### src/rtl/state_unmix_if.sv
// Word-stream handshake bundle for state_unmix: load side, drain side and busy flag.
interface state_unmix_if;
  logic        in_valid;
  logic        in_ready;
  logic [31:0] in_data;
  logic        out_valid;
  logic        out_ready;
  logic [31:0] out_data;
  logic        busy;

  modport master (
    output in_valid, in_data, out_ready,
    input  in_ready, out_valid, out_data, busy
  );

  modport slave (
    input  in_valid, in_data, out_ready,
    output in_ready, out_valid, out_data, busy
  );
endinterface

### src/rtl/state_unmix.sv
// state_unmix: undoes ROUNDS rounds of the 8x32 state mixer, one word operation per cycle.
// Macro STATE_UNMIX_BLKCNT_EN adds a saturating blk_cnt output counting completed blocks.
module state_unmix #(
  parameter int unsigned ROUNDS = 1
) (
  input  logic         clk,
  input  logic         rst_n,
  state_unmix_if.slave bus
`ifdef STATE_UNMIX_BLKCNT_EN
  ,
  output logic [15:0]  blk_cnt
`endif
);

  typedef enum logic [1:0] {S_LOAD, S_ROUND, S_DRAIN} state_t;
  typedef enum logic [1:0] {G_C, G_B, G_A} stage_t;

  localparam logic [3:0] LAST_ROUND = 4'(ROUNDS - 1);

  state_t      r_state;
  stage_t      r_stage;
  logic [2:0]  r_idx;
  logic [3:0]  r_round;
  logic [31:0] r_w [8];
  logic        r_in_ready;
  logic        r_out_valid;
  logic        r_busy;

  logic [2:0]  w_tgt;
  logic [31:0] w_res;

  // Multiplicative inverses of the mixer constants {3,5,7,11,13,17,19,23} mod 2^32.
  function automatic logic [31:0] ki(input logic [2:0] i);
    case (i)
      3'd0:    ki = 32'hAAAAAAAB;
      3'd1:    ki = 32'hCCCCCCCD;
      3'd2:    ki = 32'hB6DB6DB7;
      3'd3:    ki = 32'hBA2E8BA3;
      3'd4:    ki = 32'hC4EC4EC5;
      3'd5:    ki = 32'hF0F0F0F1;
      3'd6:    ki = 32'h286BCA1B;
      default: ki = 32'hE9BD37A7;
    endcase
  endfunction

  // The xor and subtract stages must walk the words in reverse to undo sequential updates.
  always_comb begin
    w_tgt = (r_stage == G_C) ? r_idx : 3'd7 - r_idx;
    w_res = r_w[w_tgt];
    case (r_stage)
      G_C:     w_res = r_w[w_tgt] * ki(w_tgt);
      G_B:     w_res = r_w[w_tgt] ^ (r_w[w_tgt + 3'd3] << 16);
      default: w_res = r_w[w_tgt] - r_w[w_tgt - 3'd1];
    endcase
  end

  always_ff @(posedge clk or negedge rst_n) begin
    if (!rst_n) begin
      r_state     <= S_LOAD;
      r_stage     <= G_C;
      r_idx       <= 3'd0;
      r_round     <= 4'd0;
      r_in_ready  <= 1'b0;
      r_out_valid <= 1'b0;
      r_busy      <= 1'b0;
      for (int i = 0; i < 8; i++) r_w[i] <= 32'd0;
    end else begin
      case (r_state)
        S_LOAD: begin
          r_in_ready <= 1'b1;
          if (bus.in_valid && r_in_ready) begin
            r_w[r_idx] <= bus.in_data;
            r_idx      <= r_idx + 3'd1;
            if (r_idx == 3'd7) begin
              r_state    <= S_ROUND;
              r_stage    <= G_C;
              r_round    <= 4'd0;
              r_in_ready <= 1'b0;
              r_busy     <= 1'b1;
            end
          end
        end
        S_ROUND: begin
          r_w[w_tgt] <= w_res;
          r_idx      <= r_idx + 3'd1;
          if (r_idx == 3'd7) begin
            case (r_stage)
              G_C:     r_stage <= G_B;
              G_B:     r_stage <= G_A;
              default: begin
                r_stage <= G_C;
                if (r_round == LAST_ROUND) begin
                  r_state     <= S_DRAIN;
                  r_out_valid <= 1'b1;
                end else begin
                  r_round <= r_round + 4'd1;
                end
              end
            endcase
          end
        end
        default: begin
          if (bus.out_ready) begin
            r_idx <= r_idx + 3'd1;
            if (r_idx == 3'd7) begin
              r_state     <= S_LOAD;
              r_out_valid <= 1'b0;
              r_busy      <= 1'b0;
              r_in_ready  <= 1'b1;
            end
          end
        end
      endcase
    end
  end

  assign bus.in_ready  = r_in_ready;
  assign bus.out_valid = r_out_valid;
  assign bus.out_data  = r_out_valid ? r_w[r_idx] : 32'd0;
  assign bus.busy      = r_busy;

`ifdef STATE_UNMIX_BLKCNT_EN
  logic r_dummy_unused;
  logic [15:0] r_blk_cnt;
  always_ff @(posedge clk or negedge rst_n) begin
    if (!rst_n) begin
      r_blk_cnt <= 16'd0;
    end else if (r_state == S_DRAIN && bus.out_ready && r_idx == 3'd7 &&
                 r_blk_cnt != 16'hFFFF) begin
      r_blk_cnt <= r_blk_cnt + 16'd1;
    end
  end
  assign r_dummy_unused = 1'b0;
  assign blk_cnt = r_blk_cnt;
`endif

endmodule

### src/flat_wrapper.sv
// flat-port wrapper written by rule: the top's interface ports become plain ports
module state_unmix_flat 
#(
  parameter int unsigned ROUNDS = 1
)
  (clk, rst_n, bus_in_valid, bus_in_data, bus_out_ready, bus_in_ready, bus_out_valid, bus_out_data, bus_busy);
  state_unmix_if bus_i ();
  input  logic clk;
  input  logic rst_n;
  input wire logic [$bits(bus_i.in_valid)-1:0] bus_in_valid;
  input wire logic [$bits(bus_i.in_data)-1:0] bus_in_data;
  input wire logic [$bits(bus_i.out_ready)-1:0] bus_out_ready;
  output wire logic [$bits(bus_i.in_ready)-1:0] bus_in_ready;
  output wire logic [$bits(bus_i.out_valid)-1:0] bus_out_valid;
  output wire logic [$bits(bus_i.out_data)-1:0] bus_out_data;
  output wire logic [$bits(bus_i.busy)-1:0] bus_busy;
  assign bus_i.in_valid = bus_in_valid;
  assign bus_i.in_data = bus_in_data;
  assign bus_i.out_ready = bus_out_ready;
  assign bus_in_ready = bus_i.in_ready;
  assign bus_out_valid = bus_i.out_valid;
  assign bus_out_data = bus_i.out_data;
  assign bus_busy = bus_i.busy;
  state_unmix #(.ROUNDS(ROUNDS)) u_core (.clk(clk), .rst_n(rst_n), .bus(bus_i));
endmodule
### config.mk
export PLATFORM = ihp-sg13g2
export DESIGN_NAME = state_unmix_flat
export DESIGN_NICKNAME = d
export VERILOG_FILES = /design/src/rtl/state_unmix_if.sv /design/src/rtl/state_unmix.sv /design/src/flat_wrapper.sv
export SDC_FILE = /design/constraint.sdc
export NUM_CORES = 2
export LEC_CHECK = 0
export BUFFER_PORTS_ARGS = -buffer_cell sg13g2_buf_2
export CELL_PAD_IN_SITES_DETAIL_PLACEMENT = 1
export CELL_PAD_IN_SITES_GLOBAL_PLACEMENT = 1
export CORE_AREA = 24 24 422 425
export CTS_BUF_LIST = sg13g2_buf_8
export CTS_CLUSTER_SIZE = 8
export DETAILED_ROUTE_END_ITERATION = 10
export DIE_AREA = 0 0 446 449
export GPL_TIMING_DRIVEN = 0
export HOLD_SLACK_MARGIN = 0.15
export PLACE_DENSITY = 0.86
export REMOVE_ABC_BUFFERS = 1
export SYNTH_ARGS = -nofsm -noshare
export SYNTH_HDL_FRONTEND = slang
export SYNTH_SLANG_ARGS = --single-unit
### constraint.sdc
create_clock -name clk -period 6.77 [get_ports clk]
set_input_delay 1.0155 -clock clk [delete_from_list [all_inputs] [get_ports clk]]
set_output_delay 1.0155 -clock clk [all_outputs]
set_load 0.03 [all_outputs]
### ihp-sg13g2_excerpts/config.mk
# From ihp-sg13g2/config.mk (excerpt)
# The design's config.mk overrides what is set with ?=.
export DONT_USE_CELLS += \
sg13g2_lgcp_1 \
sg13g2_sighold \
sg13g2_slgcp_1 \
sg13g2_dfrbp_2
export IO_PLACER_V ?= Metal2
export IO_PLACER_H ?= Metal3
export MIN_ROUTING_LAYER    ?= Metal2
export MAX_ROUTING_LAYER    ?= Metal5
### ihp-sg13g2_excerpts/tech.lef
# From ihp-sg13g2/lef/sg13g2_tech.lef (excerpt)
LAYER Metal2
  TYPE ROUTING ;
  DIRECTION VERTICAL ;
  PITCH 0.48 ;
  WIDTH 0.20 ;
END Metal2
LAYER Metal3
  TYPE ROUTING ;
  DIRECTION HORIZONTAL ;
  PITCH 0.42 ;
  WIDTH 0.20 ;
END Metal3
LAYER Metal4
  TYPE ROUTING ;
  DIRECTION VERTICAL ;
  PITCH 0.48 ;
  WIDTH 0.20 ;
END Metal4
LAYER Metal5
  TYPE ROUTING ;
  DIRECTION HORIZONTAL ;
  PITCH 0.42 ;
  WIDTH 0.20 ;
END Metal5
# From ihp-sg13g2/lef/sg13g2_stdcell.lef (excerpt)
SITE CoreSite
  CLASS CORE ;
  SIZE 0.48 BY 3.78 ;
END CoreSite
### ihp-sg13g2_excerpts/setRC.tcl
# From ihp-sg13g2/setRC.tcl (excerpt)
# Resistance in kohm and capacitance in pF, per um of wire. Final timing uses extracted values instead.
set_layer_rc -layer Metal2 -resistance 2.53519E-03 -capacitance 1.69121E-04
set_layer_rc -layer Metal3 -resistance 1.54329E-03 -capacitance 1.82832E-04
set_layer_rc -layer Metal4 -resistance 6.31424E-04 -capacitance 1.66454E-04
set_layer_rc -layer Metal5 -resistance 6.84051E-04 -capacitance 8.57431E-05
set_wire_rc -signal -resistance 2.07259E-03 -capacitance 1.73072E-04
set_wire_rc -clock -resistance 2.48603E-03 -capacitance 1.44812E-04
### ihp-sg13g2_excerpts/cells.lib
/* Parts of the Liberty data used for synthesis and timing (excerpt, values as in the source).
   Cells: for some kinds of gate, the type with the most total area after synthesis. Some cells of
   the worst setup path after synthesis are included. Delay tables are given for some arcs of that
   path, cut to the rows and columns near its slews and loads. Where several tables fit an arc's
   edges, the slowest sets its delay; tables that set no delay on this path are left out. The other
   tables are samples, cut to their first index points. Everything else is left out. */
/* ihp-sg13g2/lib/sg13g2_stdcell_typ_1p20V_25C.lib */
library (sg13g2_stdcell_typ_1p20V_25C) {
  delay_model : table_lookup;
  capacitive_load_unit (1,pf);
  leakage_power_unit : "1pW";
  time_unit : "1ns";
  voltage_unit : "1V";
  nom_temperature : 25;
  nom_voltage : 1.2;
  operating_conditions (sg13g2_stdcell_typ_1p20V_25C) {
    process : 1;
    temperature : 25;
    voltage : 1.2;
  }
  lu_table_template (TIMING_DELAY_7x7ds1) {
    variable_1 : input_net_transition;
    variable_2 : total_output_net_capacitance;
  }
  power_lut_template (passive_POWER_7x1ds1) {
    variable_1 : input_transition_time;
  }
  cell (sg13g2_a221oi_1) {
    area : 14.5152;
    pin (Y) {
      direction : "output";
      function : "!((A1*A2)+(B1*B2)+C1)";
      max_capacitance : 0.3;
      timing () {
        related_pin : "A2";
        timing_sense : negative_unate;
        timing_type : combinational;
        when : "(A1 * B1 * !B2 * !C1)";
        cell_rise (TIMING_DELAY_7x7ds1) {
          index_1 ("0.0186, 0.0966, 0.174");
          index_2 ("0.001, 0.0234");
          values ( \
            "0.118621, 0.318279", \
            "0.148888, 0.349803", \
            "0.16945, 0.373222" \
          );
        }
      }
    }
    pin (A1) {
      direction : "input";
      capacitance : 0.00296655;
      rise_capacitance : 0.00294125;
      fall_capacitance : 0.00299185;
    }
    pin (A2) {
      direction : "input";
      capacitance : 0.00300247;
      rise_capacitance : 0.00305076;
      fall_capacitance : 0.00295419;
    }
    pin (B1) {
      direction : "input";
      capacitance : 0.00292453;
      rise_capacitance : 0.00291621;
      fall_capacitance : 0.00293285;
    }
    pin (B2) {
      direction : "input";
      capacitance : 0.00302059;
      rise_capacitance : 0.00308525;
      fall_capacitance : 0.00295594;
    }
    pin (C1) {
      direction : "input";
      capacitance : 0.0028559;
      rise_capacitance : 0.00293337;
      fall_capacitance : 0.00277843;
    }
  }
  cell (sg13g2_buf_4) {
    area : 14.5152;
    pin (X) {
      direction : "output";
      function : "A";
      max_capacitance : 1.2;
      timing () {
        related_pin : "A";
        timing_sense : positive_unate;
        timing_type : combinational;
        cell_rise (TIMING_DELAY_7x7ds1) {
          index_1 ("0.0186, 0.0966, 0.174");
          index_2 ("0.001, 0.0936");
          values ( \
            "0.0708627, 0.146472", \
            "0.112562, 0.189354", \
            "0.142069, 0.221334" \
          );
        }
      }
    }
    pin (A) {
      direction : "input";
      capacitance : 0.00370215;
      rise_capacitance : 0.0038592;
      fall_capacitance : 0.00354511;
    }
  }
  cell (sg13g2_dfrbpq_1) {
    area : 48.9888;
    cell_leakage_power : 510.516;
    pin (Q) {
      direction : "output";
      function : "IQ";
      max_capacitance : 0.3;
      timing () {
        related_pin : "CLK";
        timing_sense : non_unate;
        timing_type : rising_edge;
        cell_fall (TIMING_DELAY_7x7ds1) {
          index_1 ("0.0186, 0.0966");
          index_2 ("0.001, 0.0234");
          values ( \
            "0.154285, 0.209118", \
            "0.191894, 0.246853" \
          );
        }
      }
    }
    pin (CLK) {
      direction : "input";
      capacitance : 0.00276968;
      rise_capacitance : 0.00296935;
      fall_capacitance : 0.00253673;
      internal_power () {
        rise_power (passive_POWER_7x1ds1) {
          index_1 ("0.0186, 0.0966, 0.174");
          values ( \
            "0.0110468, 0.0106605, 0.0106869" \
          );
        }
      }
    }
    pin (D) {
      direction : "input";
      capacitance : 0.00141962;
      rise_capacitance : 0.00140953;
      fall_capacitance : 0.00142972;
    }
    pin (RESET_B) {
      direction : "input";
      capacitance : 0.00508666;
      rise_capacitance : 0.00509659;
      fall_capacitance : 0.00507838;
    }
    ff (IQ,IQN) {
      clear : "RESET_B'";
      clocked_on : "CLK";
      next_state : "D";
    }
  }
  cell (sg13g2_nand2_1) {
    area : 7.2576;
    cell_leakage_power : 81.2456;
    pin (Y) {
      direction : "output";
      function : "!(A*B)";
      max_capacitance : 0.3;
    }
    pin (A) {
      direction : "input";
      capacitance : 0.00288593;
      rise_capacitance : 0.00292764;
      fall_capacitance : 0.00284422;
    }
    pin (B) {
      direction : "input";
      capacitance : 0.00297812;
      rise_capacitance : 0.00309603;
      fall_capacitance : 0.0028602;
    }
  }
  cell (sg13g2_nand3_1) {
    area : 9.072;
    pin (Y) {
      direction : "output";
      function : "!(A*B*C)";
      max_capacitance : 0.3;
      timing () {
        related_pin : "C";
        timing_sense : negative_unate;
        timing_type : combinational;
        cell_fall (TIMING_DELAY_7x7ds1) {
          index_1 ("0.0186, 0.0966");
          index_2 ("0.001, 0.0234");
          values ( \
            "0.0571511, 0.192513", \
            "0.0828929, 0.223763" \
          );
        }
      }
    }
    pin (A) {
      direction : "input";
      capacitance : 0.00287977;
      rise_capacitance : 0.00291574;
      fall_capacitance : 0.0028438;
    }
    pin (B) {
      direction : "input";
      capacitance : 0.00300949;
      rise_capacitance : 0.00311491;
      fall_capacitance : 0.00290407;
    }
    pin (C) {
      direction : "input";
      capacitance : 0.00297917;
      rise_capacitance : 0.00310025;
      fall_capacitance : 0.00285809;
    }
  }
  cell (sg13g2_nor3_2) {
    area : 16.3296;
    pin (Y) {
      direction : "output";
      function : "!(A+B+C)";
      max_capacitance : 0.6;
      timing () {
        related_pin : "B";
        timing_sense : negative_unate;
        timing_type : combinational;
        cell_rise (TIMING_DELAY_7x7ds1) {
          index_1 ("0.0186, 0.0966");
          index_2 ("0.001, 0.0468");
          values ( \
            "0.0646975, 0.269395", \
            "0.0892436, 0.298488" \
          );
        }
      }
    }
    pin (A) {
      direction : "input";
      capacitance : 0.00575969;
      rise_capacitance : 0.00569391;
      fall_capacitance : 0.00582547;
    }
    pin (B) {
      direction : "input";
      capacitance : 0.0057518;
      rise_capacitance : 0.00575015;
      fall_capacitance : 0.00575344;
    }
    pin (C) {
      direction : "input";
      capacitance : 0.00557185;
      rise_capacitance : 0.00574315;
      fall_capacitance : 0.00540054;
    }
  }
  cell (sg13g2_o21ai_1) {
    area : 9.072;
    cell_leakage_power : 126.64;
    pin (Y) {
      direction : "output";
      function : "!((A1+A2)*B1)";
      max_capacitance : 0.3;
      timing () {
        related_pin : "A1";
        timing_sense : negative_unate;
        timing_type : combinational;
        cell_fall (TIMING_DELAY_7x7ds1) {
          index_1 ("0.0966, 0.174");
          index_2 ("0.001, 0.0234");
          values ( \
            "0.0732122, 0.176555", \
            "0.089886, 0.206298" \
          );
        }
      }
    }
    pin (A1) {
      direction : "input";
      capacitance : 0.00337155;
      rise_capacitance : 0.00346418;
      fall_capacitance : 0.00327892;
    }
    pin (A2) {
      direction : "input";
      capacitance : 0.0033406;
      rise_capacitance : 0.00352754;
      fall_capacitance : 0.00315366;
    }
    pin (B1) {
      direction : "input";
      capacitance : 0.00320963;
      rise_capacitance : 0.00329962;
      fall_capacitance : 0.00311964;
    }
  }
  cell (sg13g2_or3_1) {
    area : 12.7008;
    pin (X) {
      direction : "output";
      function : "(A+B+C)";
      max_capacitance : 0.3;
      timing () {
        related_pin : "C";
        timing_sense : positive_unate;
        timing_type : combinational;
        cell_rise (TIMING_DELAY_7x7ds1) {
          index_1 ("0.0186, 0.0966, 0.174, 0.3294");
          index_2 ("0.001, 0.0234, 0.039");
          values ( \
            "0.0563994, 0.122522, 0.165827", \
            "0.0926472, 0.159668, 0.203109", \
            "0.11542, 0.183625, 0.2273", \
            "0.147481, 0.219189, 0.262248" \
          );
        }
      }
    }
    pin (A) {
      direction : "input";
      capacitance : 0.00259423;
      rise_capacitance : 0.00260481;
      fall_capacitance : 0.00258366;
    }
    pin (B) {
      direction : "input";
      capacitance : 0.00252763;
      rise_capacitance : 0.00256438;
      fall_capacitance : 0.00249088;
    }
    pin (C) {
      direction : "input";
      capacitance : 0.00240308;
      rise_capacitance : 0.00249939;
      fall_capacitance : 0.00230678;
    }
  }
  cell (sg13g2_xnor2_1) {
    area : 14.5152;
    cell_leakage_power : 194.767;
    pin (Y) {
      direction : "output";
      function : "!(A^B)";
      max_capacitance : 0.3;
    }
    pin (A) {
      direction : "input";
      capacitance : 0.00562179;
      rise_capacitance : 0.00565498;
      fall_capacitance : 0.0055886;
    }
    pin (B) {
      direction : "input";
      capacitance : 0.00508831;
      rise_capacitance : 0.00510961;
      fall_capacitance : 0.00506701;
    }
  }
}
* Use of the excerpt's cells after synthesis *
instances and area
  library cell                   number  total area (um^2)
  dfrbpq_1                       270     13227.0
  xnor2_1                        711     10320.3
  nand2_1                        1000    7257.6
  o21ai_1                        618     5606.5
  nand3_1                        166     1506.0
  a221oi_1                       97      1408.0
  buf_4                          83      1204.8
  or3_1                          29      368.3
  nor3_2                         13      212.3
  types not in the excerpt (34)  3870    40526.1
  total                          6857    81636.8

* Worst setup path after synthesis, arc by arc *
Ideal clock, no wire load.

launch
  kind = reg2reg
  launch clock arrival = 0.0000 ns

arcs
  library cell     timing arc  edge in and out  input slew (ns)  fanout  output load (pF)  arc delay (ns)  output arrival (ns)
  dfrbpq_1         CLK -> Q    rise -> fall     0.0000           1       0.0084            0.1635          0.1635
  buf_8            A -> X      fall -> fall     0.0358           5       0.0226            0.0789          0.2423
  or2_2            A -> X      fall -> fall     0.0246           1       0.0084            0.1357          0.3780
  buf_8            A -> X      fall -> fall     0.0412           6       0.0388            0.0872          0.4652
  buf_8            A -> X      fall -> fall     0.0307           10      0.0468            0.0850          0.5501
  nand4_1          D -> Y      fall -> rise     0.0333           1       0.0031            0.0469          0.5970
  nand4_1          D -> Y      rise -> fall     0.0400           3       0.0085            0.1502          0.7472
  or4_1            B -> X      fall -> fall     0.1314           1       0.0036            0.2267          0.9739
  buf_4            A -> X      fall -> fall     0.0443           4       0.0172            0.0860          1.0600
  a221oi_1         A2 -> Y     fall -> rise     0.0290           2       0.0060            0.1675          1.2275
  or3_1            C -> X      rise -> rise     0.1454           1       0.0087            0.1303          1.3578
  buf_8            A -> X      rise -> rise     0.0494           3       0.0082            0.0736          1.4314
  [24 not listed]  --          --               --               --      --                --              --
  buf_4            A -> X      fall -> fall     0.0703           3       0.0142            0.0965          4.1983
  o21ai_1          A2 -> Y     fall -> rise     0.0277           1       0.0039            0.0822          4.2805
  buf_4            A -> X      rise -> rise     0.0816           4       0.0118            0.1135          4.3940
  a221oi_1         A2 -> Y     rise -> fall     0.0320           1       0.0058            0.0823          4.4762
  nor3_2           B -> Y      fall -> rise     0.0842           3       0.0100            0.1263          4.6025
  o21ai_1          A1 -> Y     rise -> fall     0.1035           2       0.0057            0.0967          4.6992
  nand3_1          C -> Y      fall -> rise     0.0612           1       0.0062            0.0646          4.7638
  a21oi_2          A2 -> Y     rise -> fall     0.0524           1       0.0032            0.0576          4.8214
  o21ai_1          A2 -> Y     fall -> rise     0.0331           1       0.0087            0.1187          4.9401
  buf_8            A -> X      rise -> rise     0.1226           8       0.0248            0.1115          5.0516
  nand3_1          C -> Y      rise -> fall     0.0306           1       0.0031            0.0740          5.1256
  o21ai_1          B1 -> Y     fall -> rise     0.0532           1       0.0014            0.0383          5.1640

at the end point
  arrival time = 5.1640 ns
  data required time = 6.6421 ns
  setup slack = 1.4781 ns

==> flow_metrics.env <==
export IMPL_tightest_slew_ns=0.869
export IMPL_cts_htree_levels=3
export IMPL_die_h_um=449
export IMPL_nWellTaps=0
export IMPL_min_path_type="register to register"
export IMPL_synth_largest_area_cell="dfrbpq_1"
export IMPL_drv_fanout=0
export IMPL_regArea_um2=13200
export IMPL_synth_simple_area_share_pct=27.4
export IMPL_path_clk_slew_ns=0.04
export IMPL_synth_compound_area_share_pct=22.2
export IMPL_clk_latency_ns=0.34
export IMPL_yosysWarnings=1
export IMPL_grt_max_degree=9
export IMPL_num_fill_cells=11900
export IMPL_status="finished with violations"
export IMPL_timing_final_max_slew_violations=0
export IMPL_crit_path_frequent_cell="buf_1"
export IMPL_max_slew_margin_pct=65.3
export IMPL_synth_comb_area_leader="simple AND/OR/NAND/NOR gates"
export IMPL_layout_drive_gt1_share_pct=11.7
export IMPL_dpl_hpwl_um=271000
export IMPL_grt_overflow=0
export IMPL_yosys_area_top_type_share_pct=16.2
export IMPL_critPathKind="register to register"
export IMPL_ys_ff_latch=270
export IMPL_violations="negative setup slack"
export IMPL_synthXorXnorAreaFrac_pct=16.1
export IMPL_cpPeakStageDelay_ns=0.41
export IMPL_end_kind="register"
export IMPL_synthCells=6857
export IMPL_fin_nets=7253
export IMPL_synth_cell_types=43
export IMPL_core_area_um2=158000
export IMPL_grt_pass1_wl_um=509000
export IMPL_fin_ws_ns=-1.13
export IMPL_viasPerCell=9.18
export IMPL_max_clock_freq_mhz=127
export IMPL_syn_avg_cell_area_um2=11.9
export IMPL_critPathMaxFanout=8
export IMPL_track_usage_pct=23.1
export IMPL_row_count=105
export IMPL_drt_wl_total_um=409000
export IMPL_final_util_pct=54.6
export IMPL_grt_pass1_vias=55000
export IMPL_grt_setup_unrepaired="true"
export IMPL_die_area_um2=200000
export IMPL_drt_iter0_drc=12200
export IMPL_hold_violations=0
export IMPL_synth_mux_area_share_pct=5.51
export IMPL_skew_ns=0.0266
export IMPL_cp_start_kind="register"
export IMPL_diodes=0
export IMPL_required_ns=6.97
export IMPL_seq_area_frac_synth_pct=16.2
export IMPL_drt_pass1_iterations=8
export IMPL_syn_area_um2=81700
export IMPL_holdBufCountCts=0
export IMPL_io_pins=71
export IMPL_ant_nets=0
export IMPL_clock_path_buffers=3
export IMPL_max_cap_violations=0
export IMPL_fin_setup_tns_ns=-72.31
export IMPL_grt_antenna_before_repair=2
export IMPL_cts_tree="done"
export IMPL_vias=66300
export IMPL_post_route_drc_count=0
export IMPL_critPathSlowestCell="nand3b_1"
export IMPL_wl_per_cell_um=56.6
export IMPL_setup_viol_count_final=132
export IMPL_initial_core_util_pct=51.7
export IMPL_cts_root_buf="buf_8"
export IMPL_syn2layout_area_growth_pct=5.70
export IMPL_dp_slack_ns=-3.34
export IMPL_post_route_period_util_pct=117
export IMPL_die_w_um=446
export IMPL_critPathArrivalTime_ns=8.10
export IMPL_numCtsBuffers=43
export IMPL_period_needed_ns=7.90
export IMPL_gp_congestion=0.593
export IMPL_multi_input_area_um2=58900
export IMPL_clock_sink_count=270
export IMPL_port_buffers=70
export IMPL_yosys_top_cells_area="dfrbpq_1 (16%), xnor2_1 (13%), nand2_1 (8.9%)"
==> per-stage QoR <==
step / instance area (um2) / instances / hold WS, ns
finish: 86300 / 7222 / 0.323
floorplan: 72000 / 5892 / 0.283
global placement: 72600 / 5962 / 0.288
CTS: 83700 / 7017 / 0.321
global route: 86300 / 7222 / 0.349
detailed placement: 77600 / 6654 / 0.311
==> repair_timing <==
action	CTS	global route
setup buffers	339	232
pin swaps	201	173
endpoints found under the setup margin	204	107
resized for setup	583	182
hold endpoints to repair	0	0
==> critical path: cells and delay by family, from the launching register on <==
kind / cells / cell delay [ns]
xor+xnor: 11 / 2.25
simple gates: 8 / 1.47
compound gates: 5 / 0.90
flops: 1 / 0.27
buf+inv: 32 / 2.85
==> synthesized netlist by cell type, drive strengths merged <==
cell	number
a221oi	97
and4	41
nand3	166
or3	30
nand3b	23
nor2b	94
dfrbpq	270
mux2	120
a21o	144
a21oi	425
o21ai	618
nor2	569
xor2	193
inv	112
xnor2	711
mux4	61
nor3	115
and3	42
nor4	38
nand2	1009
or4	9
or2	75
and2	186
nand2b	130
buf	965
nand4	126
a22oi	488
==> path summary, 6_finish.rpt <==
check,slack (ns),endpoint,cells after the start,from
setup / recovery,-1.13,u_core.r_w[14],56,u_core.r_idx[0]
hold / removal,0.32,u_core.r_round[3],2,u_core.r_round[3]
setup reg to reg,-1.13,u_core.r_w[14],56,u_core.r_idx[0]
hold reg to reg,0.32,u_core.r_round[3],2,u_core.r_round[3]
max in group asynchronous,4.52,u_core.r_w[225],6,rst_n
min in group asynchronous,1.34,u_core.r_w[252],3,rst_n
==> placed cells by master, fill, tap and decap left out, drive strengths merged <==
cell type  count
or3           30
mux4          61
a21oi        425
or4            9
nor2         569
or2           75
xor2         193
nor3         115
a221oi        97
nor4          38
dfrbpq       270
nand2       1009
xnor2        711
nand4        126
a21o         144
nand3b        23
mux2         120
o21ai        618
buf         1329
and3          42
and2         186
nor2b         94
and4          41
inv          113
nand3        166
nand2b       130
a22oi        488
==> state kept, by name (all words and copies together), names as in the netlist <==
name / cells
u_core.r_w: 256
u_core.bus.busy: 1
u_core.r_idx: 3
u_core.r_state: 2
u_core.r_round: 4
u_core.r_stage: 2
u_core.bus.out_valid: 1
u_core.bus.in_ready: 1
==> routing by layer <==
metal / up-vias / routed length, um / track usage, %
Metal1: 24300 / - / -
Metal2: 29200 / 134000 / 47.3
Metal3: 10200 / 143000 / 33.6
Metal4: 2645 / 108000 / 12.0
Metal5: - / 24300 / 1.46
==> final cells by class <==
class                   instances  area share (%)
clock buffers                  49            1.34
clock inverters                 1         0.00841
inverters                     112           0.725
multi-input cells            5510            68.3
flip-flops and latches        270            15.3
repair buffers               1280            14.3
==> logic make-up (layout without fill, tap and decap cells) <==
| kind of cell | Yosys count | count (layout) |
|---|---|---|
| multiplexers | 181 | 181 |
| flip-flops | 270 | 270 |
| AND/OR/NAND/NOR | 2653 | 2653 |
| buffers and inverters | 1077 | 1442 |
| XOR/XNOR | 904 | 904 |
| AO/OA/AOI/OAI | 1772 | 1772 |
Power is not shown: default switching activity piles up to over one toggle a cycle in this logic, so the estimate is an artifact.
